The PDK used here is IHP SG13G2 with a modified .lib file: the timing, capacitance and power values were changed, while the .lef, .gds and wire RC files are unchanged. All results below are for the modified .lib, and differ from what the original PDK gives.

--- config.mk ---
export PLATFORM = ihp-sg13g2
export DESIGN_NAME = mvm_host_ctrl
export DESIGN_NICKNAME = d
export VERILOG_FILES = /design/src/rtl/mvm_pkg.sv /design/src/rtl/mvm_host_buf.sv /design/src/rtl/mvm_host_ctrl.sv
export SDC_FILE = /design/constraint.sdc
export NUM_CORES = 1
export LEC_CHECK = 0
export ABC_CLOCK_PERIOD_IN_PS = 2140
export BUFFER_PORTS_ARGS = -buffer_cell sg13g2_buf_2
export CORE_AREA = 20 20 237 240
export CTS_CLUSTER_SIZE = 5
export DETAILED_ROUTE_END_ITERATION = 8
export DIE_AREA = 0 0 257 260
export GPL_ROUTABILITY_DRIVEN = 1
export LIB_FILES = /design/modified/sg13g2_stdcell_typ_1p20V_25C.lib
export PLACE_DENSITY = 0.7
export SYNTH_ARGS = -nofsm -noshare
export SYNTH_HDL_FRONTEND = slang
export SYNTH_SLANG_ARGS = --single-unit
--- constraint.sdc ---
create_clock -name clk -period 2.14 [get_ports clk]
set_input_delay 0.642 -clock clk [delete_from_list [all_inputs] [get_ports clk]]
set_output_delay 0.642 -clock clk [all_outputs]
set_load 0.01 [all_outputs]
--- src/rtl/mvm_pkg.sv ---
`default_nettype none
// ============================================================================
// Module      : mvm_pkg
// Description : Shared types, sizes and helpers for the mvm host controller.
// Revision    : 1.0 - initial release
// ============================================================================
package mvm_pkg;

    localparam int MVM_K  = 4;
    localparam int MVM_B  = 8;
    localparam int NWORDS = MVM_K * MVM_K + MVM_K;
    localparam int CNT_W  = $clog2(NWORDS + 1);
    localparam int IDX_W  = $clog2(MVM_K + 1);

    typedef logic signed [MVM_B-1:0]   mvm_word_t;
    typedef logic signed [2*MVM_B-1:0] mvm_result_t;

    typedef enum logic [3:0] {
        FILL     = 4'd0,
        LOAD_M   = 4'd1,
        STREAM_M = 4'd2,
        GAP1     = 4'd3,
        LOAD_V   = 4'd4,
        STREAM_V = 4'd5,
        GAP2     = 4'd6,
        START    = 4'd7,
        WAIT     = 4'd8,
        COLLECT  = 4'd9,
        DRAIN    = 4'd10
    } mvm_state_t;

    // Width of a counter that must be able to hold the value n itself.
    function automatic int cnt_width(input int n);
        return (n < 1) ? 1 : $clog2(n + 1);
    endfunction

endpackage
`default_nettype wire

--- src/rtl/mvm_host_buf.sv ---
`default_nettype none
// ============================================================================
// Module      : mvm_host_buf
// Description : Single-write, single-read register array with async read.
// Revision    : 1.0 - initial release
// ============================================================================
module mvm_host_buf #(
    parameter int DEPTH = 20,
    parameter int WIDTH = 8,
    parameter int AW    = (DEPTH > 1) ? $clog2(DEPTH) : 1
) (
    input  logic             clk,
    input  logic             i_we,
    input  logic [AW-1:0]    i_waddr,
    input  logic [WIDTH-1:0] i_wdata,
    input  logic [AW-1:0]    i_raddr,
    output logic [WIDTH-1:0] o_rdata
);

    logic [WIDTH-1:0] r_mem [DEPTH];

    always_ff @(posedge clk) begin
        if (i_we) begin
            r_mem[i_waddr] <= i_wdata;
        end
    end

    assign o_rdata = r_mem[i_raddr];

endmodule
`default_nettype wire

--- src/rtl/mvm_host_ctrl.sv ---
`default_nettype none
// ============================================================================
// Module      : mvm_host_ctrl
// Description : Buffers one matrix/vector job, replays it gap-free to the mvm
//               core, collects the K results and streams them out.
// Revision    : 1.0 - initial release
// ============================================================================
module mvm_host_ctrl
    import mvm_pkg::*;
#(
    parameter int K = MVM_K,
    parameter int B = MVM_B
) (
    input  logic           clk,
    input  logic           reset,
    input  logic           in_valid,
    output logic           in_ready,
    input  logic [B-1:0]   in_data,
    output logic           out_valid,
    input  logic           out_ready,
    output logic [2*B-1:0] out_data,
    output logic           busy,
    output logic           mvm_loadMatrix,
    output logic           mvm_loadVector,
    output logic           mvm_start,
    output logic [B-1:0]   mvm_data_in,
    input  logic           mvm_done,
    input  logic [2*B-1:0] mvm_data_out
);

    localparam int JOB_WORDS = K * K + K;
    localparam int JCNT_W    = cnt_width(JOB_WORDS);
    localparam int RIDX_W    = cnt_width(K);
    localparam int JAW       = $clog2(JOB_WORDS);
    localparam int RAW       = (K > 1) ? $clog2(K) : 1;

    localparam logic [JCNT_W-1:0] JOB_LAST  = JCNT_W'(JOB_WORDS - 1);
    localparam logic [JCNT_W-1:0] JOB_END   = JCNT_W'(JOB_WORDS);
    localparam logic [JCNT_W-1:0] MAT_END   = JCNT_W'(K * K);
    localparam logic [JCNT_W-1:0] JCNT_ONE  = JCNT_W'(1);
    localparam logic [RIDX_W-1:0] RIDX_LAST = RIDX_W'(K - 1);
    localparam logic [RIDX_W-1:0] RIDX_ONE  = RIDX_W'(1);

    mvm_state_t          r_state, w_state_nxt;
    logic [JCNT_W-1:0]   r_cnt, w_cnt_nxt;
    logic [RIDX_W-1:0]   r_idx, w_idx_nxt;
    logic [B-1:0]        r_data_in, w_data_nxt;
    logic                r_armed, w_armed_nxt;
    logic                w_job_we, w_res_we;
    logic [B-1:0]        w_job_rdata;
    logic [2*B-1:0]      w_res_rdata;

    // One counter both fills the job buffer and walks it during replay.
    mvm_host_buf #(
        .DEPTH (JOB_WORDS),
        .WIDTH (B)
    ) u_job_buf (
        .clk     (clk),
        .i_we    (w_job_we),
        .i_waddr (r_cnt[JAW-1:0]),
        .i_wdata (in_data),
        .i_raddr (r_cnt[JAW-1:0]),
        .o_rdata (w_job_rdata)
    );

    mvm_host_buf #(
        .DEPTH (K),
        .WIDTH (2 * B)
    ) u_res_buf (
        .clk     (clk),
        .i_we    (w_res_we),
        .i_waddr (r_idx[RAW-1:0]),
        .i_wdata (mvm_data_out),
        .i_raddr (r_idx[RAW-1:0]),
        .o_rdata (w_res_rdata)
    );

    always_ff @(posedge clk) begin
        if (reset) begin
            r_state   <= FILL;
            r_cnt     <= '0;
            r_idx     <= '0;
            r_data_in <= '0;
            r_armed   <= 1'b0;
        end else begin
            r_state   <= w_state_nxt;
            r_cnt     <= w_cnt_nxt;
            r_idx     <= w_idx_nxt;
            r_data_in <= w_data_nxt;
            r_armed   <= w_armed_nxt;
        end
    end

    always_comb begin
        w_state_nxt    = r_state;
        w_cnt_nxt      = r_cnt;
        w_idx_nxt      = r_idx;
        w_data_nxt     = r_data_in;
        w_armed_nxt    = r_armed;
        w_job_we       = 1'b0;
        w_res_we       = 1'b0;
        in_ready       = 1'b0;
        out_valid      = 1'b0;
        mvm_loadMatrix = 1'b0;
        mvm_loadVector = 1'b0;
        mvm_start      = 1'b0;

        case (r_state)
            FILL: begin
                in_ready = 1'b1;
                if (in_valid) begin
                    w_job_we = 1'b1;
                    if (r_cnt == JOB_LAST) begin
                        w_cnt_nxt   = '0;
                        w_state_nxt = LOAD_M;
                    end else begin
                        w_cnt_nxt = r_cnt + JCNT_ONE;
                    end
                end
            end
            // The data register is loaded one cycle ahead so each word is
            // on mvm_data_in exactly in the cycle after the previous one.
            LOAD_M: begin
                mvm_loadMatrix = 1'b1;
                w_data_nxt     = w_job_rdata;
                w_cnt_nxt      = r_cnt + JCNT_ONE;
                w_state_nxt    = STREAM_M;
            end
            STREAM_M: begin
                if (r_cnt == MAT_END) begin
                    w_state_nxt = GAP1;
                end else begin
                    w_data_nxt = w_job_rdata;
                    w_cnt_nxt  = r_cnt + JCNT_ONE;
                end
            end
            GAP1: begin
                w_state_nxt = LOAD_V;
            end
            LOAD_V: begin
                mvm_loadVector = 1'b1;
                w_data_nxt     = w_job_rdata;
                w_cnt_nxt      = r_cnt + JCNT_ONE;
                w_state_nxt    = STREAM_V;
            end
            STREAM_V: begin
                if (r_cnt == JOB_END) begin
                    w_cnt_nxt   = '0;
                    w_state_nxt = GAP2;
                end else begin
                    w_data_nxt = w_job_rdata;
                    w_cnt_nxt  = r_cnt + JCNT_ONE;
                end
            end
            GAP2: begin
                w_state_nxt = START;
            end
            START: begin
                mvm_start   = 1'b1;
                w_armed_nxt = 1'b0;
                w_state_nxt = WAIT;
            end
            // A done left high by the previous job only counts once it has
            // been observed low.
            WAIT: begin
                if (!mvm_done) begin
                    w_armed_nxt = 1'b1;
                end else if (r_armed) begin
                    w_state_nxt = COLLECT;
                end
            end
            COLLECT: begin
                w_res_we = 1'b1;
                if (r_idx == RIDX_LAST) begin
                    w_idx_nxt   = '0;
                    w_state_nxt = DRAIN;
                end else begin
                    w_idx_nxt = r_idx + RIDX_ONE;
                end
            end
            DRAIN: begin
                out_valid = 1'b1;
                if (out_ready) begin
                    if (r_idx == RIDX_LAST) begin
                        w_idx_nxt   = '0;
                        w_state_nxt = FILL;
                    end else begin
                        w_idx_nxt = r_idx + RIDX_ONE;
                    end
                end
            end
            default: begin
                w_state_nxt = FILL;
            end
        endcase
    end

    assign out_data    = out_valid ? w_res_rdata : '0;
    assign busy        = (r_state != FILL) || (r_cnt != '0);
    assign mvm_data_in = r_data_in;

endmodule
`default_nettype wire

--- ihp-sg13g2_excerpts/config.mk ---
# Excerpt of ihp-sg13g2/config.mk
# The design's config.mk overrides what is set with ?=.
export DONT_USE_CELLS += \
sg13g2_lgcp_1 \
sg13g2_sighold \
sg13g2_slgcp_1 \
sg13g2_dfrbp_2
export IO_PLACER_V ?= Metal2
export IO_PLACER_H ?= Metal3
export MIN_ROUTING_LAYER    ?= Metal2
export MAX_ROUTING_LAYER    ?= Metal5
--- ihp-sg13g2_excerpts/tech.lef ---
# Excerpt of ihp-sg13g2/lef/sg13g2_tech.lef
LAYER Metal1
  TYPE ROUTING ;
  DIRECTION HORIZONTAL ;
  PITCH 0.42 ;
  WIDTH 0.16 ;
END Metal1
LAYER Metal2
  TYPE ROUTING ;
  DIRECTION VERTICAL ;
  PITCH 0.48 ;
  WIDTH 0.20 ;
END Metal2
LAYER Metal3
  TYPE ROUTING ;
  DIRECTION HORIZONTAL ;
  PITCH 0.42 ;
  WIDTH 0.20 ;
END Metal3
LAYER Metal4
  TYPE ROUTING ;
  DIRECTION VERTICAL ;
  PITCH 0.48 ;
  WIDTH 0.20 ;
END Metal4
LAYER Metal5
  TYPE ROUTING ;
  DIRECTION HORIZONTAL ;
  PITCH 0.42 ;
  WIDTH 0.20 ;
END Metal5
# Excerpt of ihp-sg13g2/lef/sg13g2_stdcell.lef
SITE CoreSite
  CLASS CORE ;
  SIZE 0.48 BY 3.78 ;
END CoreSite
--- ihp-sg13g2_excerpts/setRC.tcl ---
# Excerpt of ihp-sg13g2/setRC.tcl
# kohm/um and pF/um, for estimates until the routed wires are extracted.
set_layer_rc -layer Metal2 -resistance 2.53519E-03 -capacitance 1.69121E-04
set_layer_rc -layer Metal3 -resistance 1.54329E-03 -capacitance 1.82832E-04
set_layer_rc -layer Metal4 -resistance 6.31424E-04 -capacitance 1.66454E-04
set_layer_rc -layer Metal5 -resistance 6.84051E-04 -capacitance 8.57431E-05
set_wire_rc -signal -resistance 2.07259E-03 -capacitance 1.73072E-04
set_wire_rc -clock -resistance 2.48603E-03 -capacitance 1.44812E-04
--- ihp-sg13g2_excerpts/modified/cells.lib ---
/* modified .lib: these are not the original PDK's values */
/* An excerpt, not the whole library; the values are the modified ones that the flow read. Cells:
   for some kinds of gate, the type with the most instances after synthesis of run 1. It also covers
   part of the worst setup path after layout of run 1. Delay tables are given for some arcs of that
   path, cut to the rows and columns near its slews and loads. Further tables are examples, with
   their first few index points only. Everything else is left out. */
/* /design/modified/sg13g2_stdcell_typ_1p20V_25C.lib (modified) */
library (sg13g2_stdcell_typ_1p20V_25C) {
  delay_model : table_lookup;
  capacitive_load_unit (1,pf);
  leakage_power_unit : "1pW";
  time_unit : "1ns";
  voltage_unit : "1V";
  nom_voltage : 1.2;
  power_lut_template (POWER_7x7ds1) {
    variable_1 : input_transition_time;
    variable_2 : total_output_net_capacitance;
  }
  lu_table_template (TIMING_DELAY_7x7ds1) {
    variable_1 : input_net_transition;
    variable_2 : total_output_net_capacitance;
  }
  power_lut_template (passive_POWER_7x1ds1) {
    variable_1 : input_transition_time;
  }
  cell (sg13g2_a21oi_1) {
    area : 9.072;
    cell_leakage_power : 140.807;
    pin (Y) {
      direction : "output";
      function : "!((A1*A2)+B1)";
      timing () {
        related_pin : "A1";
        timing_sense : negative_unate;
        timing_type : combinational;
        cell_rise (TIMING_DELAY_7x7ds1) {
          index_1 ("0.0186, 0.0966");
          index_2 ("0.001, 0.0234, 0.039");
          values ( \
            "0.0328371, 0.125092, 0.188115", \
            "0.0508535, 0.147813, 0.211133" \
          );
        }
      }
    }
    pin (A1) {
      direction : "input";
      capacitance : 0.00220016;
      rise_capacitance : 0.00217972;
      fall_capacitance : 0.0022206;
    }
    pin (A2) {
      direction : "input";
      capacitance : 0.00222613;
      rise_capacitance : 0.00225995;
      fall_capacitance : 0.00219231;
    }
    pin (B1) {
      direction : "input";
      capacitance : 0.00210115;
      rise_capacitance : 0.00215262;
      fall_capacitance : 0.00204969;
    }
  }
  cell (sg13g2_and2_1) {
    area : 9.072;
    cell_leakage_power : 140.362;
    pin (X) {
      direction : "output";
      function : "(A*B)";
      timing () {
        related_pin : "A";
        timing_sense : positive_unate;
        timing_type : combinational;
        cell_rise (TIMING_DELAY_7x7ds1) {
          index_1 ("0.0186, 0.0966, 0.174");
          index_2 ("0.001, 0.0234, 0.039");
          values ( \
            "0.053701, 0.109416, 0.144816", \
            "0.0797746, 0.136278, 0.171616", \
            "0.0968849, 0.154058, 0.189579" \
          );
        }
      }
    }
    pin (A) {
      direction : "input";
      capacitance : 0.00233916;
      rise_capacitance : 0.00234082;
      fall_capacitance : 0.00233748;
    }
    pin (B) {
      direction : "input";
      capacitance : 0.00233323;
      rise_capacitance : 0.00238234;
      fall_capacitance : 0.00228412;
    }
  }
  cell (sg13g2_buf_1) {
    area : 7.2576;
    cell_leakage_power : 173.198;
    pin (X) {
      direction : "output";
      function : "A";
      timing () {
        related_pin : "A";
        timing_sense : positive_unate;
        timing_type : combinational;
        cell_rise (TIMING_DELAY_7x7ds1) {
          index_1 ("0.0186, 0.0966, 0.174");
          index_2 ("0.001, 0.0234, 0.039");
          values ( \
            "0.054671, 0.126847, 0.17478", \
            "0.0912717, 0.164151, 0.212163", \
            "0.114167, 0.187857, 0.235777" \
          );
        }
      }
      internal_power () {
        related_pin : "A";
        rise_power (POWER_7x7ds1) {
          index_1 ("0.0186, 0.0966, 0.174");
          index_2 ("0.001, 0.0234, 0.039");
          values ( \
            "0.00342865, 0.00367465, 0.00366833", \
            "0.00326583, 0.00346747, 0.00351355", \
            "0.00328862, 0.00343654, 0.00344171" \
          );
        }
      }
    }
    pin (A) {
      direction : "input";
      capacitance : 0.00176544;
      rise_capacitance : 0.00178833;
      fall_capacitance : 0.00174256;
    }
  }
  cell (sg13g2_buf_2) {
    area : 9.072;
    pin (X) {
      direction : "output";
      function : "A";
      timing () {
        related_pin : "A";
        timing_sense : positive_unate;
        timing_type : combinational;
        cell_fall (TIMING_DELAY_7x7ds1) {
          index_1 ("0.0966, 0.174, 0.3294");
          index_2 ("0.001, 0.0468");
          values ( \
            "0.107062, 0.176164", \
            "0.1333, 0.204498", \
            "0.170317, 0.246749" \
          );
        }
      }
    }
    pin (A) {
      direction : "input";
      capacitance : 0.00204302;
      rise_capacitance : 0.00207714;
      fall_capacitance : 0.00200891;
    }
  }
  cell (sg13g2_dfrbpq_1) {
    area : 48.9888;
    cell_leakage_power : 735.143;
    pin (Q) {
      direction : "output";
      function : "IQ";
      timing () {
        related_pin : "CLK";
        timing_sense : non_unate;
        timing_type : rising_edge;
        cell_fall (TIMING_DELAY_7x7ds1) {
          index_1 ("0.0186, 0.0966, 0.174");
          index_2 ("0.0234, 0.039");
          values ( \
            "0.244668, 0.285165", \
            "0.288818, 0.329476", \
            "0.318365, 0.358978" \
          );
        }
      }
    }
    pin (CLK) {
      direction : "input";
      capacitance : 0.00304665;
      rise_capacitance : 0.00326629;
      fall_capacitance : 0.0027904;
      internal_power () {
        rise_power (passive_POWER_7x1ds1) {
          index_1 ("0.0186, 0.0966");
          values ( \
            "0.0110468, 0.0106605" \
          );
        }
      }
    }
    pin (D) {
      direction : "input";
      capacitance : 0.00156158;
      rise_capacitance : 0.00155048;
      fall_capacitance : 0.00157269;
    }
    pin (RESET_B) {
      direction : "input";
      capacitance : 0.00559533;
      rise_capacitance : 0.00560625;
      fall_capacitance : 0.00558622;
    }
    ff (IQ,IQN) {
      clear : "RESET_B'";
      clocked_on : "CLK";
      next_state : "D";
    }
  }
  cell (sg13g2_inv_1) {
    area : 5.4432;
    cell_leakage_power : 107.105;
    pin (Y) {
      direction : "output";
      function : "!(A)";
      timing () {
        related_pin : "A";
        timing_sense : negative_unate;
        timing_type : combinational;
        cell_rise (TIMING_DELAY_7x7ds1) {
          index_1 ("0.0186, 0.0966, 0.174");
          index_2 ("0.001, 0.0234");
          values ( \
            "0.0189195, 0.0781051", \
            "0.0366467, 0.117189", \
            "0.0455026, 0.148148" \
          );
        }
      }
    }
    pin (A) {
      direction : "input";
      capacitance : 0.00206456;
      rise_capacitance : 0.00210182;
      fall_capacitance : 0.00202731;
    }
  }
  cell (sg13g2_mux2_1) {
    area : 18.144;
    cell_leakage_power : 273.436;
    pin (X) {
      direction : "output";
      function : "(!S*A0)+(S*A1)";
      timing () {
        related_pin : "A0";
        timing_sense : positive_unate;
        timing_type : combinational;
        cell_rise (TIMING_DELAY_7x7ds1) {
          index_1 ("0.0186, 0.0966, 0.174");
          index_2 ("0.001, 0.0234");
          values ( \
            "0.0902045, 0.170837", \
            "0.130753, 0.211765", \
            "0.158346, 0.240378" \
          );
        }
      }
      internal_power () {
        related_pin : "S";
        rise_power (POWER_7x7ds1) {
          index_1 ("0.0186, 0.0966");
          index_2 ("0.001, 0.0234, 0.039");
          values ( \
            "0.00780602, 0.00813334, 0.00815699", \
            "0.00772747, 0.00803819, 0.00808841" \
          );
        }
      }
    }
    pin (A0) {
      direction : "input";
      capacitance : 0.00236347;
      rise_capacitance : 0.00239956;
      fall_capacitance : 0.00232737;
    }
    pin (A1) {
      direction : "input";
      capacitance : 0.00245192;
      rise_capacitance : 0.00248787;
      fall_capacitance : 0.00241597;
    }
    pin (S) {
      direction : "input";
      capacitance : 0.00429276;
      rise_capacitance : 0.0043321;
      fall_capacitance : 0.00425343;
    }
  }
  cell (sg13g2_nand2b_1) {
    area : 9.072;
    cell_leakage_power : 133.763;
    pin (Y) {
      direction : "output";
      function : "!(!A_N*B)";
    }
    pin (A_N) {
      direction : "input";
      capacitance : 0.00168163;
      rise_capacitance : 0.00170407;
      fall_capacitance : 0.0016592;
    }
    pin (B) {
      direction : "input";
      capacitance : 0.00226903;
      rise_capacitance : 0.00235778;
      fall_capacitance : 0.00218028;
    }
  }
  cell (sg13g2_nand3_1) {
    area : 9.072;
    pin (Y) {
      direction : "output";
      function : "!(A*B*C)";
      timing () {
        related_pin : "A";
        timing_sense : negative_unate;
        timing_type : combinational;
        cell_fall (TIMING_DELAY_7x7ds1) {
          index_1 ("0.0186, 0.0966, 0.174");
          index_2 ("0.001, 0.0234, 0.039");
          values ( \
            "0.0443689, 0.182045, 0.276039", \
            "0.0701148, 0.219252, 0.313781", \
            "0.0864895, 0.254852, 0.351252" \
          );
        }
      }
    }
    pin (A) {
      direction : "input";
      capacitance : 0.00215983;
      rise_capacitance : 0.0021868;
      fall_capacitance : 0.00213285;
    }
    pin (B) {
      direction : "input";
      capacitance : 0.00225712;
      rise_capacitance : 0.00233618;
      fall_capacitance : 0.00217805;
    }
    pin (C) {
      direction : "input";
      capacitance : 0.00223438;
      rise_capacitance : 0.00232519;
      fall_capacitance : 0.00214357;
    }
  }
  cell (sg13g2_nor2_1) {
    area : 7.2576;
    cell_leakage_power : 117.751;
    pin (Y) {
      direction : "output";
      function : "!(A+B)";
    }
    pin (A) {
      direction : "input";
      capacitance : 0.00301027;
      rise_capacitance : 0.00298206;
      fall_capacitance : 0.00303849;
    }
    pin (B) {
      direction : "input";
      capacitance : 0.00288987;
      rise_capacitance : 0.00296284;
      fall_capacitance : 0.00281689;
    }
  }
  cell (sg13g2_nor4_2) {
    area : 21.7728;
    pin (Y) {
      direction : "output";
      function : "!(A+B+C+D)";
      timing () {
        related_pin : "C";
        timing_sense : negative_unate;
        timing_type : combinational;
        cell_rise (TIMING_DELAY_7x7ds1) {
          index_1 ("0.0186, 0.0966, 0.174");
          index_2 ("0.001, 0.0468");
          values ( \
            "0.105213, 0.421482", \
            "0.13244, 0.451523", \
            "0.150742, 0.479455" \
          );
        }
      }
    }
    pin (A) {
      direction : "input";
      capacitance : 0.00570129;
      rise_capacitance : 0.00563543;
      fall_capacitance : 0.00576715;
    }
    pin (B) {
      direction : "input";
      capacitance : 0.00565999;
      rise_capacitance : 0.00564281;
      fall_capacitance : 0.00567715;
    }
    pin (C) {
      direction : "input";
      capacitance : 0.00561534;
      rise_capacitance : 0.00564315;
      fall_capacitance : 0.00558753;
    }
    pin (D) {
      direction : "input";
      capacitance : 0.00547863;
      rise_capacitance : 0.00566149;
      fall_capacitance : 0.00529577;
    }
  }
  cell (sg13g2_o21ai_1) {
    area : 9.072;
    cell_leakage_power : 217.821;
    pin (Y) {
      direction : "output";
      function : "!((A1+A2)*B1)";
      timing () {
        related_pin : "A1";
        timing_sense : negative_unate;
        timing_type : combinational;
        cell_rise (TIMING_DELAY_7x7ds1) {
          index_1 ("0.0186, 0.0966, 0.174");
          index_2 ("0.001, 0.0234");
          values ( \
            "0.0715204, 0.239281", \
            "0.102023, 0.273954", \
            "0.121856, 0.303629" \
          );
        }
      }
    }
    pin (A1) {
      direction : "input";
      capacitance : 0.00370871;
      rise_capacitance : 0.0038106;
      fall_capacitance : 0.00360681;
    }
    pin (A2) {
      direction : "input";
      capacitance : 0.00367466;
      rise_capacitance : 0.00388029;
      fall_capacitance : 0.00346903;
    }
    pin (B1) {
      direction : "input";
      capacitance : 0.00353059;
      rise_capacitance : 0.00362958;
      fall_capacitance : 0.0034316;
    }
  }
  cell (sg13g2_or2_1) {
    area : 9.072;
    cell_leakage_power : 143.619;
    pin (X) {
      direction : "output";
      function : "(A+B)";
      timing () {
        related_pin : "A";
        timing_sense : positive_unate;
        timing_type : combinational;
        cell_rise (TIMING_DELAY_7x7ds1) {
          index_1 ("0.0186, 0.0966");
          index_2 ("0.001, 0.0234");
          values ( \
            "0.0394567, 0.0856387", \
            "0.0654713, 0.11202" \
          );
        }
      }
    }
    pin (A) {
      direction : "input";
      capacitance : 0.00271563;
      rise_capacitance : 0.00270523;
      fall_capacitance : 0.00272601;
    }
    pin (B) {
      direction : "input";
      capacitance : 0.00252683;
      rise_capacitance : 0.00258386;
      fall_capacitance : 0.0024698;
    }
  }
  cell (sg13g2_tiehi) {
    area : 7.2576;
    cell_leakage_power : 69.6793;
    pin (L_HI) {
      direction : "output";
      function : "1";
    }
  }
  cell (sg13g2_xnor2_1) {
    area : 14.5152;
    cell_leakage_power : 331.104;
    pin (Y) {
      direction : "output";
      function : "!(A^B)";
      timing () {
        related_pin : "A";
        timing_sense : non_unate;
        timing_type : combinational;
        cell_rise (TIMING_DELAY_7x7ds1) {
          index_1 ("0.0186, 0.0966, 0.174");
          index_2 ("0.001, 0.0234");
          values ( \
            "0.0511323, 0.17523", \
            "0.0770215, 0.205468", \
            "0.0931044, 0.231585" \
          );
        }
      }
    }
    pin (A) {
      direction : "input";
      capacitance : 0.00489096;
      rise_capacitance : 0.00491983;
      fall_capacitance : 0.00486208;
    }
    pin (B) {
      direction : "input";
      capacitance : 0.00442683;
      rise_capacitance : 0.00444536;
      fall_capacitance : 0.0044083;
    }
  }
}
# results with the modified .lib
After elaboration in Yosys (flattened, before gate mapping)
Memory sizes are Yosys's and may differ from the RTL's. A register that Yosys moved wholly into a read port is not among the register bits.
Cells that the tools add are included.

cells by class
  add/sub/neg operators = 2
  muxes and demuxes = 40
  reductions and logical operators = 14
  eq/ne operators = 26

operators with widths
  kind                                                                   count
  4-bit case mux with 11 select lines                                    1
  4-bit two-way mux                                                      9
  5-bit two-way mux                                                      6
  2-bit != test, second input constant                                   12
  8-bit case mux with 3 select lines                                     1
  5-bit case mux with 4 select lines                                     1
  4-bit by 3-bit equality test with 1-bit output, second input constant  4
  16-bit two-way mux                                                     1
  8-bit two-way mux                                                      2
  5-bit equality test, second input constant                             3
  1-bit two-way mux                                                      13
  4-bit equality test, second input constant                             3
  9-bit AND reduction                                                    1
  4-bit by 2-bit equality test with 1-bit output, second input constant  2
  4-bit nonzero test                                                     2
  3-bit two-way mux                                                      2
  3-bit case mux with 2 select lines                                     1
  3-bit AND reduction                                                    2
  5-bit by 1-bit adder with 5-bit output, second input constant          1
  5-bit nonzero test                                                     1
  4-bit by 1-bit equality test with 1-bit output, second input constant  1
  4-bit logical NOT                                                      1
  2-bit two-way mux                                                      2
  2-bit AND reduction                                                    2
  7 further kinds                                                        8

storage, ports and cells
  output and inout port bits = 30
  logic and storage cells = 89
  input port bits = 29
  memory bits (writable) = 224
  memories = 2
  register bits = 21

memory list
  name             depth  bits a word  rd ports  clocked after Yosys merged registers in  write ports  RTL line            text
  u_job_buf.r_mem  20     8            1         1                                        1            mvm_host_buf.sv:20  logic [WIDTH-1:0] r_mem [DEPTH];
  u_res_buf.r_mem  4      16           1         1                                        1            mvm_host_buf.sv:20

Logic depth before layout (Yosys ltp)
Gate-level depths: netlist of run 1.

  depth in word-level cells = 6
  depth in mapped cells = 9
  mapped depth without buffers = 6

By module
From an unflattened synthesis of run 1, not the netlist that was laid out.

unflattened totals
  cells, all modules = 820
  area total of the unflattened synthesis = 21,852.6 um^2

by module, submodules not included
  module                     cells an instance  times used  area an instance (um^2)  sequential area each (um^2)
  mvm_host_buf at u_job_buf  477                1           14,052.5                 7,838.2
  mvm_host_buf at u_res_buf  161                1           5,138.4                  3,135.3
  mvm_host_ctrl              182                1           2,661.7                  1,028.8

Least setup slack after synthesis of run 1
No wires, ideal clock.

  path type = flip-flop to output port
  start point = reg with a tool-made name
  end point = out out_data[10]
  path slack = 0.429 ns
  stages on the path, launching flop included = 5
  path buffers = 2
  arrival = 1.069 ns
  data required time = 1.498 ns
  cell sequence = dfrbpq_1 > buf_1 > buf_2 > mux4_1 > and2_1

RTL lines
  what       RTL line             text
  to (decl)  mvm_host_ctrl.sv:21  output logic [2*B-1:0] out_data,

Worst setup path after layout of run 1
  start point = reg r_state[1]
  end point = out busy

between the ends
  cells in the longest elaborated chain, start to end = 2

ends and longest elaborated chain
  what                    RTL line              text
  from (decl)             mvm_host_ctrl.sv:44   mvm_state_t r_state, w_state_nxt;
  from (signal assigned)  mvm_host_ctrl.sv:86   r_state <= w_state_nxt;
  4-bit nonzero test      mvm_host_ctrl.sv:199  assign busy = (r_state != FILL) || (r_cnt != '0);
  1-bit logical OR        mvm_host_ctrl.sv:199
  to (decl)               mvm_host_ctrl.sv:22   output logic busy,

No other way between the ends.

Use of the excerpt's cells after synthesis of run 1
cells by type
  cell type         count  total area (um^2)
  dfrbpq_1          252    12,345.2
  mux2_1            252    4,572.3
  buf_1             53     384.7
  nand2b_1          34     308.4
  o21ai_1           32     290.3
  a21oi_1           26     235.9
  buf_2             24     217.7
  and2_1            21     190.5
  nand3_1           21     190.5
  nor2_1            21     152.4
  inv_1             15     81.6
  nor4_2            3      65.3
  or2_1             3      27.2
  xnor2_1           1      14.5
  tiehi             1      7.3
  other types (18)  149    2,739.0
  total             908    21,822.8

Worst setup path after layout of run 1, arc by arc
Extracted parasitics: loads include the wires, and delays are computed at the effective capacitance, not at the whole load.

start of the path
  path type = flip-flop to output port
  launch clock arrival = 0.3356 ns

arcs
  cell type  timing arc  edges       wire delay to the input (ns)  input transition (ns)  output load (pF)  arc delay (ns)
  dfrbpq_1   CLK->Q      rise->fall  0.0000                        0.0257                 0.0264            0.2563
  buf_2      A->X        fall->fall  0.0002                        0.1012                 0.0329            0.1565
  nor4_2     C->Y        fall->rise  0.0004                        0.0699                 0.0093            0.1809
  buf_1      A->X        rise->rise  0.0001                        0.1667                 0.0215            0.1793
  nand3_1    A->Y        rise->fall  0.0002                        0.1058                 0.0070            0.1126
  buf_2      A->X        fall->fall  0.0001                        0.0995                 0.0126            0.1255

end of the path
  arrival = 1.3478 ns
  data required time = 1.4980 ns
  path slack = 0.1502 ns

# results with the modified .lib
==> flow_summary.ini, run 1 <==
[floorplanning]
ioPinCount = 59
core_area_um2 = 46600
die_h_um = 260
die_w_um = 257
dieArea_um2 = 66800
tapCellCount = 0
start_util = 0.468
fp-row-count = 57

[critical_path]
crit_path_end_kind = primary output
required_ps = 1500
r2r_slack_ps = 300
worstPathMaxFanout = 8
reg2reg_to = u_res_buf.r_mem[2][9]$_DFFE_PP_
r2r_cells = 7
reg2reg_from = r_state[2]$_SDFFE_PP0P_
timing_worst_setup_path_type = flip-flop to primary output
startpoint_type = flip-flop
worst_ep_arrival_time_ps = 1350

[logic_synthesis]
synth_area_leaders = dfrbpq_1 57%, mux2_1 21%, mux4_1 6.6%, buf_1 1.8%, nand2b_1 1.4%
ys_warn_count = 1
syn_area_um2 = 21800
synthSimpleGateAreaFrac = 0.0725
synth_compound_area_frac = 0.0378
synthCells = 908
ys_seq_elements = 252
synth_cell_types = 33
yosysTopAreaCellShare = 0.566
synth_xor_area_frac = 0.00133
synth.avg_cell_area_um2 = 24.0
yosys.area.top_type = dfrbpq_1
synth_seq_area_share = 0.566
synth_mux_area_frac = 0.276
synth_comb_area_leader = multiplexers

[pwr]
power_density_nw_per_um2 = 492
p_leak_nw = 1800
ir_worst_vdd_uv = 7480

[sta]
maxSlewHeadroom = 0.807
fin_crit_sh = 0.930
fin_crit_ps = 1990
rsz0062_at_grt = no
clock.fmax_mhz = 503
finalMaxSlewViolations = 0
hold_viol = 0
tightest_slew_ps = 484
setup_viol = 0
setup_ws_ps = 150
skew_ps = 7.58
fin_tns_setup_ps = 0
drv_fanout = 0

[min_path]
min_from = r_idx[2]$_SDFFE_PP0P_
min_path_type = flip-flop to flip-flop
hold_path_depth = 2
min_to = r_idx[2]$_SDFFE_PP0P_

[routing]
totalWireLength_um = 37100
routed_via_density = 5.84
drt_iter0_markers = 339
drcViolationCount = 0
ant_nets = 0
wl_per_cell_um = 29.1
num_vias = 7446
first_pass_iters = 4

[clocking]
numCtsBuffers = 60
ctsHtreeMaxLevel = 3
cts_sinks = 252
cts_tree = built
clk_latency_ps = 340
clk_transition_reported_paths_ps = 30
cts_resized = 2
post-cts-setup-buffers = 0
clockBufferDepth = 3
ctsHoldBuffers = 0
root_buffer = buf_8

[place]
hpwlAfterDp_um = 27700
post-place-ws_ps = 279
port_buffers = 58
gp_congestion = 0.467

[finish]
antenna_cells = 0
fin_nets = 1301
nFillCells = 2304
synthToLayoutAreaGrowth_pct = 22.1
drive_above_1_share = 0.121

[global_routing]
track_usage = 0.0740
overflow = 0
use_metal3 = 0.119
grt_pass1_wl_um = 58100
grtUsagemetal4 = 0
grt_max_degree = 9
grt_use_metal2 = 0.183
grt_pass1_vias = 8224
antenna_found_initial = 0
grt.busiest_layer = Metal2

[flow_run]
drv_cap = 0

[outcome]
status = finished, final reports clean
## placed cells by master, fill, tap and decap left out, drive strengths merged
cell | netlist | layout
nor2b | 8 | 8
xor2 | 1 | 1
mux4 | 38 | 38
or3 | 1 | 1
a221oi | 3 | 3
a21oi | 26 | 26
buf | 92 | 208
nor2 | 23 | 23
xnor2 | 1 | 1
and3 | 2 | 2
nor4 | 6 | 6
or2 | 3 | 3
nand2 | 33 | 33
mux2 | 252 | 252
nand3 | 21 | 21
nand3b | 4 | 4
tiehi | 1 | 252
nand2b | 34 | 34
o21ai | 32 | 32
a21o | 3 | 3
dfrbpq | 252 | 252
a22oi | 20 | 20
inv | 15 | 16
nor3 | 16 | 16
and2 | 21 | 21
## where the power goes
group          internal (mW)  switching [mW]
Combinational          0.826           0.888
Sequential              7.15           0.238
Clock                   2.45            1.56
## layer usage
layer / part of all wire / routed length [µm]
Metal5: 0 / 0
Metal4: 0.011 / 394
Metal3: 0.45 / 16500
Metal2: 0.54 / 20200
## sequential cells by signal, indices dropped and copies added (netlist names), named ones only
signal	flops
r_idx	3
r_state	4
mvm_data_in	8
r_armed	1
u_job_buf.r_mem	160
r_cnt	5
u_res_buf.r_mem	64
## worst max-delay path by stage
stage	from	to	slack [ps]
after global placement	r_state[2]$_SDFFE_PP0P_	u_res_buf.r_mem[0][6]$_DFFE_PP_	290
after global routing	r_state[1]$_SDFFE_PP0P_	out_data[12]	9
after floorplan	flip-flop	out_data[10]	430
after detailed placement	r_state[2]$_SDFFE_PP0P_	u_res_buf.r_mem[0][6]$_DFFE_PP_	280
after CTS	flip-flop	out_data[6]	20
final	r_state[1]$_SDFFE_PP0P_	busy	150
## cells by family (layout without fill, tap and decap cells)
kind of cell,Yosys count,in the layout
compound gates,84,84
xor+xnor,2,2
buf+inv,107,224
flops,252,252
mux,290,290
other cells,1,252
simple gates,172,172
## cell type report
class	count	area, µm²	area share
Sequential cell	252	12300	0.463
Multi-Input combinational cell	548	8460	0.317
Clock buffer	65	2750	0.103
Tie cell	252	1830	0.0686
Timing Repair Buffer	143	1170	0.0438
Inverter	15	81.6	0.00306
Clock inverter	1	10.9	0.000408
## stage by stage
stage | std cells | utilization | power (mW) | hold slack (ps) | cell area (µm²)
after floorplan | 1159 | - | 8.64 | 270 | 23600
after global placement | 1210 | 0.512 | 9.10 | 284 | 23900
after detailed placement | 1210 | 0.512 | 9.14 | 290 | 23900
after CTS | 1276 | 0.571 | 13.2 | 300 | 26600
after global routing | 1276 | 0.571 | 13.6 | 320 | 26600
final | 1276 | 0.571 | 13.1 | 302 | 26600
## worst max-delay path: stages, from the launching register on
cell	delay (ps)
dfrbpq_1	260
buf_2	160
nor4_2	180
buf_1	180
nand3_1	110
buf_2	130
## cells in the mapped netlist
cell type and n:
xnor2_1 1, and2_1 21, a22oi_1 20, buf_8 9, nand2b_1 34, nor2b_1 8, nor2_2 2, a221oi_1 3
dfrbpq_1 252, mux4_1 38, nor4_1 3, xor2_1 1, nand2_2 7, o21ai_1 32, buf_2 24, nor4_2 3
nand3_1 21, a21oi_1 26, tiehi 1, inv_1 15, or3_1 1, buf_1 53, nand3b_1 4, and3_1 2
or2_1 3, nor2_1 21, nor3_1 13, buf_16 1, mux2_1 252, nand2_1 26, a21o_1 3, nor3_2 3
buf_4 5
No activity file was read; power rests on OpenSTA's default activity.
==> run 2: changes to the inputs <==
- REMOVE_ABC_BUFFERS: not set -> 1
# results with the modified .lib
==> flow_summary.ini, run 2 (same netlist as run 1, synthesis figures left out) <==
[outcome]
status = finished, final reports clean

[clocking]
clk_latency_ps = 330
root_buffer = buf_8
numCtsBuffers = 60
clk_transition_reported_paths_ps = 20
cts_sinks = 252
clockBufferDepth = 3
ctsHtreeMaxLevel = 3
cts_tree = built
post-cts-setup-buffers = 0

[place]
port_buffers = 58
place_area_um2 = 23900
gp_congestion = 0.462
hpwlAfterDp_um = 27400
post-place-ws_ps = 267
dp_cells = 1209

[critical_path]
max_stage_delay_ps = 320
crit_path_end_kind = primary output
r2r_cells = 6
crit_chain = nand2b_1 > nor2_2 > buf_2 > and2_1 > buf_2
r2r_slack_ps = 420
reg2reg_from = r_state[3]$_SDFFE_PP0P_
cp_common_cell = buf_2
timing_worst_setup_path_type = flip-flop to primary output
worst_ep_arrival_time_ps = 1350
startpoint_type = flip-flop
reg2reg_to = u_job_buf.r_mem[14][0]$_DFFE_PP_
worstPathMaxFanout = 8
required_ps = 1500
endpoint = out_data[15]
startpoint = r_state[3]$_SDFFE_PP0P_
crit_slowest_cell = dfrbpq_1

[finish]
drive_above_1_share = 0.118
regArea_um2 = 12300
nFillCells = 2315
fin_nets = 1300
antenna_cells = 0
multi_input_area_um2 = 8460
layout_common_cells = 252 x mux2_1, 252 x dfrbpq_1, 252 x tiehi, 74 x buf_1, 68 x buf_2
largest_reg_flops = 160
top_register = u_job_buf.r_mem
post-route-util = 0.571
synthToLayoutAreaGrowth_pct = 22.0
fin_cells = 1275
fin_area_um2 = 26600

[sta]
clock.fmax_mhz = 501
maxSlewHeadroom = 0.820
setup_viol = 0
skew_ps = 9.12
tightest_slew_ps = 451
hold_viol = 0
fin_crit_ps = 2000
setup_ws_ps = 145
rsz0062_at_grt = no
fin_crit_sh = 0.932
drv_fanout = 0
finalMaxSlewViolations = 0

[global_routing]
grt_max_degree = 9
grt_pass1_vias = 7967
overflow = 0
antenna_found_initial = 0
track_usage = 0.0720
grt_pass1_wl_um = 56400

[pwr]
p_leak_nw = 1800
combPwrFrac = 0.130
p_sw_frac = 0.202
p_sw_mw = 2.65
power.share.clock = 0.305
ir_worst_vdd_uv = 4790
power_density_nw_per_um2 = 491
power_frac_seq = 0.565
totalPowerFinal_mw = 13.1
power.internal_mw = 10.4

[routing]
drt_iter0_markers = 312
wl_metal2_um = 19600
first_pass_iters = 4
ant_nets = 0
routed_via_density = 5.81
dr_wl_metal3_um = 16500
drcViolationCount = 0
metal4_length_um = 452
totalWireLength_um = 36600
wl_per_cell_um = 28.7
num_vias = 7404

[min_path]
min_path_type = flip-flop to flip-flop
min_from = r_idx[2]$_SDFFE_PP0P_

[floorplanning]
dieArea_um2 = 66800
tapCellCount = 0
core_area_um2 = 46600
ioPinCount = 59
die_h_um = 260
start_util = 0.468
fp-row-count = 57
die_w_um = 257

[flow_run]
drv_cap = 0
## run 2: worst min path at each step
| stage | end | slack [ps] | cells after the start |
|---|---|---|---|
| finish | r_idx[2]$_SDFFE_PP0P_ | 300 | 2 |
| global route | mvm_data_in[6]$_SDFFE_PP0P_ | 320 | 2 |
| CTS | r_idx[2]$_SDFFE_PP0P_ | 300 | 2 |
| detailed placement | r_idx[2]$_SDFFE_PP0P_ | 290 | 2 |
| global placement | r_idx[2]$_SDFFE_PP0P_ | 280 | 2 |
| floorplan | r_idx[2]$_SDFFE_PP0P_ | 270 | 2 |
## run 2: power by group through the flow
stage               clock (mW)  combinational [mW]  sequential [mW]
floorplan                    0                1.13             7.43
global placement             0                1.67             7.43
detailed placement           0                1.69             7.44
CTS                       4.04                1.71             7.39
global route              4.23                1.89             7.43
finish                    3.98                1.70             7.39
## run 2: per-layer routing
layer   up-vias  share of wire  GRT usage
Metal1     3955              -          -
Metal5        -        0.00014          0
Metal3       90           0.45      0.118
Metal2     3355           0.53      0.174
Metal4        4          0.012    0.00109
## run 2: what timing repair did
item | 4_1_cts | 5_1_grt
setup endpoints to repair | 7 | 8
gates resized for setup | 1 | 3
pin swaps | 0 | 0
hold buffers | 0 | 0
## run 2: layout make-up
type / instances / share of cell area
Clock buffer: 65 / 0.103
Clock inverter: 1 / 0.000409
Inverter: 15 / 0.00307
Multi-Input combinational cell: 548 / 0.318
Sequential cell: 252 / 0.464
Tie cell: 252 / 0.0687
Timing Repair Buffer: 142 / 0.0433
## run 2: stage by stage
step / hold slack (ps) / setup TNS (ps)
after global placement: 280 / 0
after floorplan: 270 / -25.7
after global routing: 320 / 0
final: 299 / 0
after CTS: 295 / 0
after detailed placement: 287 / 0
## run 2: critical path, delay by kind of cell (launching register included)
family,cells,cell delay [ps]
flops,1,320
buf+inv,2,280
simple gates,3,430
==> run 3: changes to the inputs <==
- ABC_AREA: not set -> 1
- CORE_AREA: 20 20 237 240 -> 20 20 242 245
- DIE_AREA: 0 0 257 260 -> 0 0 262 265
# results with the modified .lib
==> flow_summary.ini, run 3 <==
[outcome]
status = finished, final reports clean

[sta]
fin_crit_sh = 0.919
clock.fmax_mhz = 508
tightest_slew_ps = 602
fin_crit_ps = 1970
rsz0062_at_grt = no
hold_viol = 0
setup_viol = 0
setup_ws_ps = 173
finalMaxSlewViolations = 0
drv_fanout = 0
fin_tns_setup_ps = 0
whs_ps = 279
maxSlewHeadroom = 0.760
skew_ps = 11.0

[global_routing]
grt_max_degree = 9
overflow = 0
track_usage = 0.0859
grt_pass1_vias = 11045
grt_pass1_wl_um = 71500
antenna_found_initial = 0

[routing]
wl_per_cell_um = 23.5
first_pass_iters = 5
drt_iter0_markers = 602
drcViolationCount = 0
routed_via_density = 5.71
totalWireLength_um = 44800
num_vias = 10893
ant_nets = 0

[critical_path]
required_ps = 1500
worst_ep_arrival_time_ps = 1320
crit_chain = inv_1 > buf_1 > buf_1 > nand3_1 > a21oi_1 > buf_2
worstPathMaxFanout = 8
timing_worst_setup_path_type = flip-flop to primary output
crit_path_end_kind = primary output
startpoint_type = flip-flop
max_stage_delay_ps = 210
cp_common_cell = buf_1
crit_slowest_cell = buf_1

[logic_synthesis]
synth_seq_area_share = 0.540
synth_area_leaders = dfrbpq_1 54%, a21oi_1 19%, nor2_1 4.7%, nand2_1 4.5%, inv_1 3.3%
ys.flop_type = dfrbpq_1
syn_area_um2 = 22900
ys_warn_count = 1
ys_top_cells_by_count = 481 x a21oi_1, 252 x dfrbpq_1, 148 x nor2_1
synthCells = 1501
synth.most_common_cell = a21oi_1
synth_cell_types = 30
yosysTopAreaCellShare = 0.540
synth.avg_cell_area_um2 = 15.2
ys_seq_elements = 252
yosys.area.top_type = dfrbpq_1

[floorplanning]
start_util = 0.470
tapCellCount = 0
dieArea_um2 = 69400
ioPinCount = 59
fp-row-count = 58
die_h_um = 265
die_w_um = 262
core_area_um2 = 48600

[finish]
layout_common_cells = 481 x a21oi_1, 252 x dfrbpq_1, 252 x tiehi, 152 x buf_1, 147 x nor2_1
post-route-util = 0.574
final_common_cell = a21oi_1
fin_cells = 1907
fin_nets = 1932
fin_area_um2 = 27900
largest_reg_flops = 160
antenna_cells = 0
drive_above_1_share = 0.0823
synthToLayoutAreaGrowth_pct = 22.2
top_register = u_job_buf.r_mem

[pwr]
power_density_nw_per_um2 = 411
p_leak_nw = 1830
totalPowerFinal_mw = 11.5
ir_worst_vdd_uv = 7900

[clocking]
cts_resized = 0
clk_transition_reported_paths_ps = 30
ctsHtreeMaxLevel = 3
ctsHoldBuffers = 0
cts_tree = built
numCtsBuffers = 60
clk_latency_ps = 330
cts_sinks = 252
root_buffer = buf_8
post-cts-setup-buffers = 0
clockBufferDepth = 3

[place]
place_area_um2 = 25100
hpwlAfterDp_um = 34400
port_buffers = 58
gp_congestion = 0.491
dp_cells = 1841
post-place-ws_ps = 366

[flow_run]
drv_cap = 0

[min_path]
min_path_type = flip-flop to flip-flop
[run 3: changes by cell type after synthesis, sizes merged, moves of 29 or more]
cell | before | now
buf | 92 | 123
nand2 | 33 | 147
mux4 | 38 | 0
a21oi | 26 | 485
mux2 | 252 | 0
nor2 | 23 | 158
inv | 15 | 144
o21ai | 32 | 61
[run 3: final cells by class]
cell class / count / area, µm²
flip-flops and latches: 252 / 12300
repair buffers: 212 / 1650
clock buffers: 65 / 2750
multi-input cells: 981 / 8530
fillers: 2638 / 20700
tie cells: 252 / 1830
inverters: 144 / 809
clock inverters: 1 / 10.9
[run 3: where the power goes]
part | switching [mW] | internal, mW
Sequential | 0.120 | 6.71
Clock | 1.56 | 2.45
Combinational | 0.449 | 0.186
[run 3: layer usage]
metal | GRT usage | wire length, µm | up-vias
Metal1 | - | - | 5717
Metal3 | 0.138 | 20200 | 240
Metal5 | 0 | 19 | -
Metal4 | 0.00132 | 1560 | 4
Metal2 | 0.213 | 23000 | 4932
[run 3: path summary, 6_finish.rpt]
kind | startpoint | depth (start not counted) | slack [ps] | to
max | flip-flop | 6 | 170 | out_data[7]
min | u_job_buf.r_mem[18][1]$_DFFE_PP_ | 2 | 280 | u_job_buf.r_mem[18][1]$_DFFE_PP_
max reg2reg | r_state[0]$_SDFFE_PP0P_ | 10 | 500 | u_job_buf.r_mem[5][5]$_DFFE_PP_
min reg2reg | u_job_buf.r_mem[18][1]$_DFFE_PP_ | 2 | 280 | u_job_buf.r_mem[18][1]$_DFFE_PP_
[run 3: logic make-up after synthesis]
| family | share of synthesized area |
|---|---|
| flip-flops | 0.540 |
| other | 0.000318 |
| buffers and inverters | 0.0867 |
| XOR/XNOR | 0.00191 |
| AO/OA/AOI/OAI | 0.225 |
| AND/OR/NAND/NOR | 0.146 |
[run 3: worst max-delay path, delay by kind of cell (launching register included)]
family                 cells  cell delay (ps)
AOI/OAI and AO/OA          1               60
and+or+nand+nor            1              130
DFF                        1              190
buffers and inverters      4              610
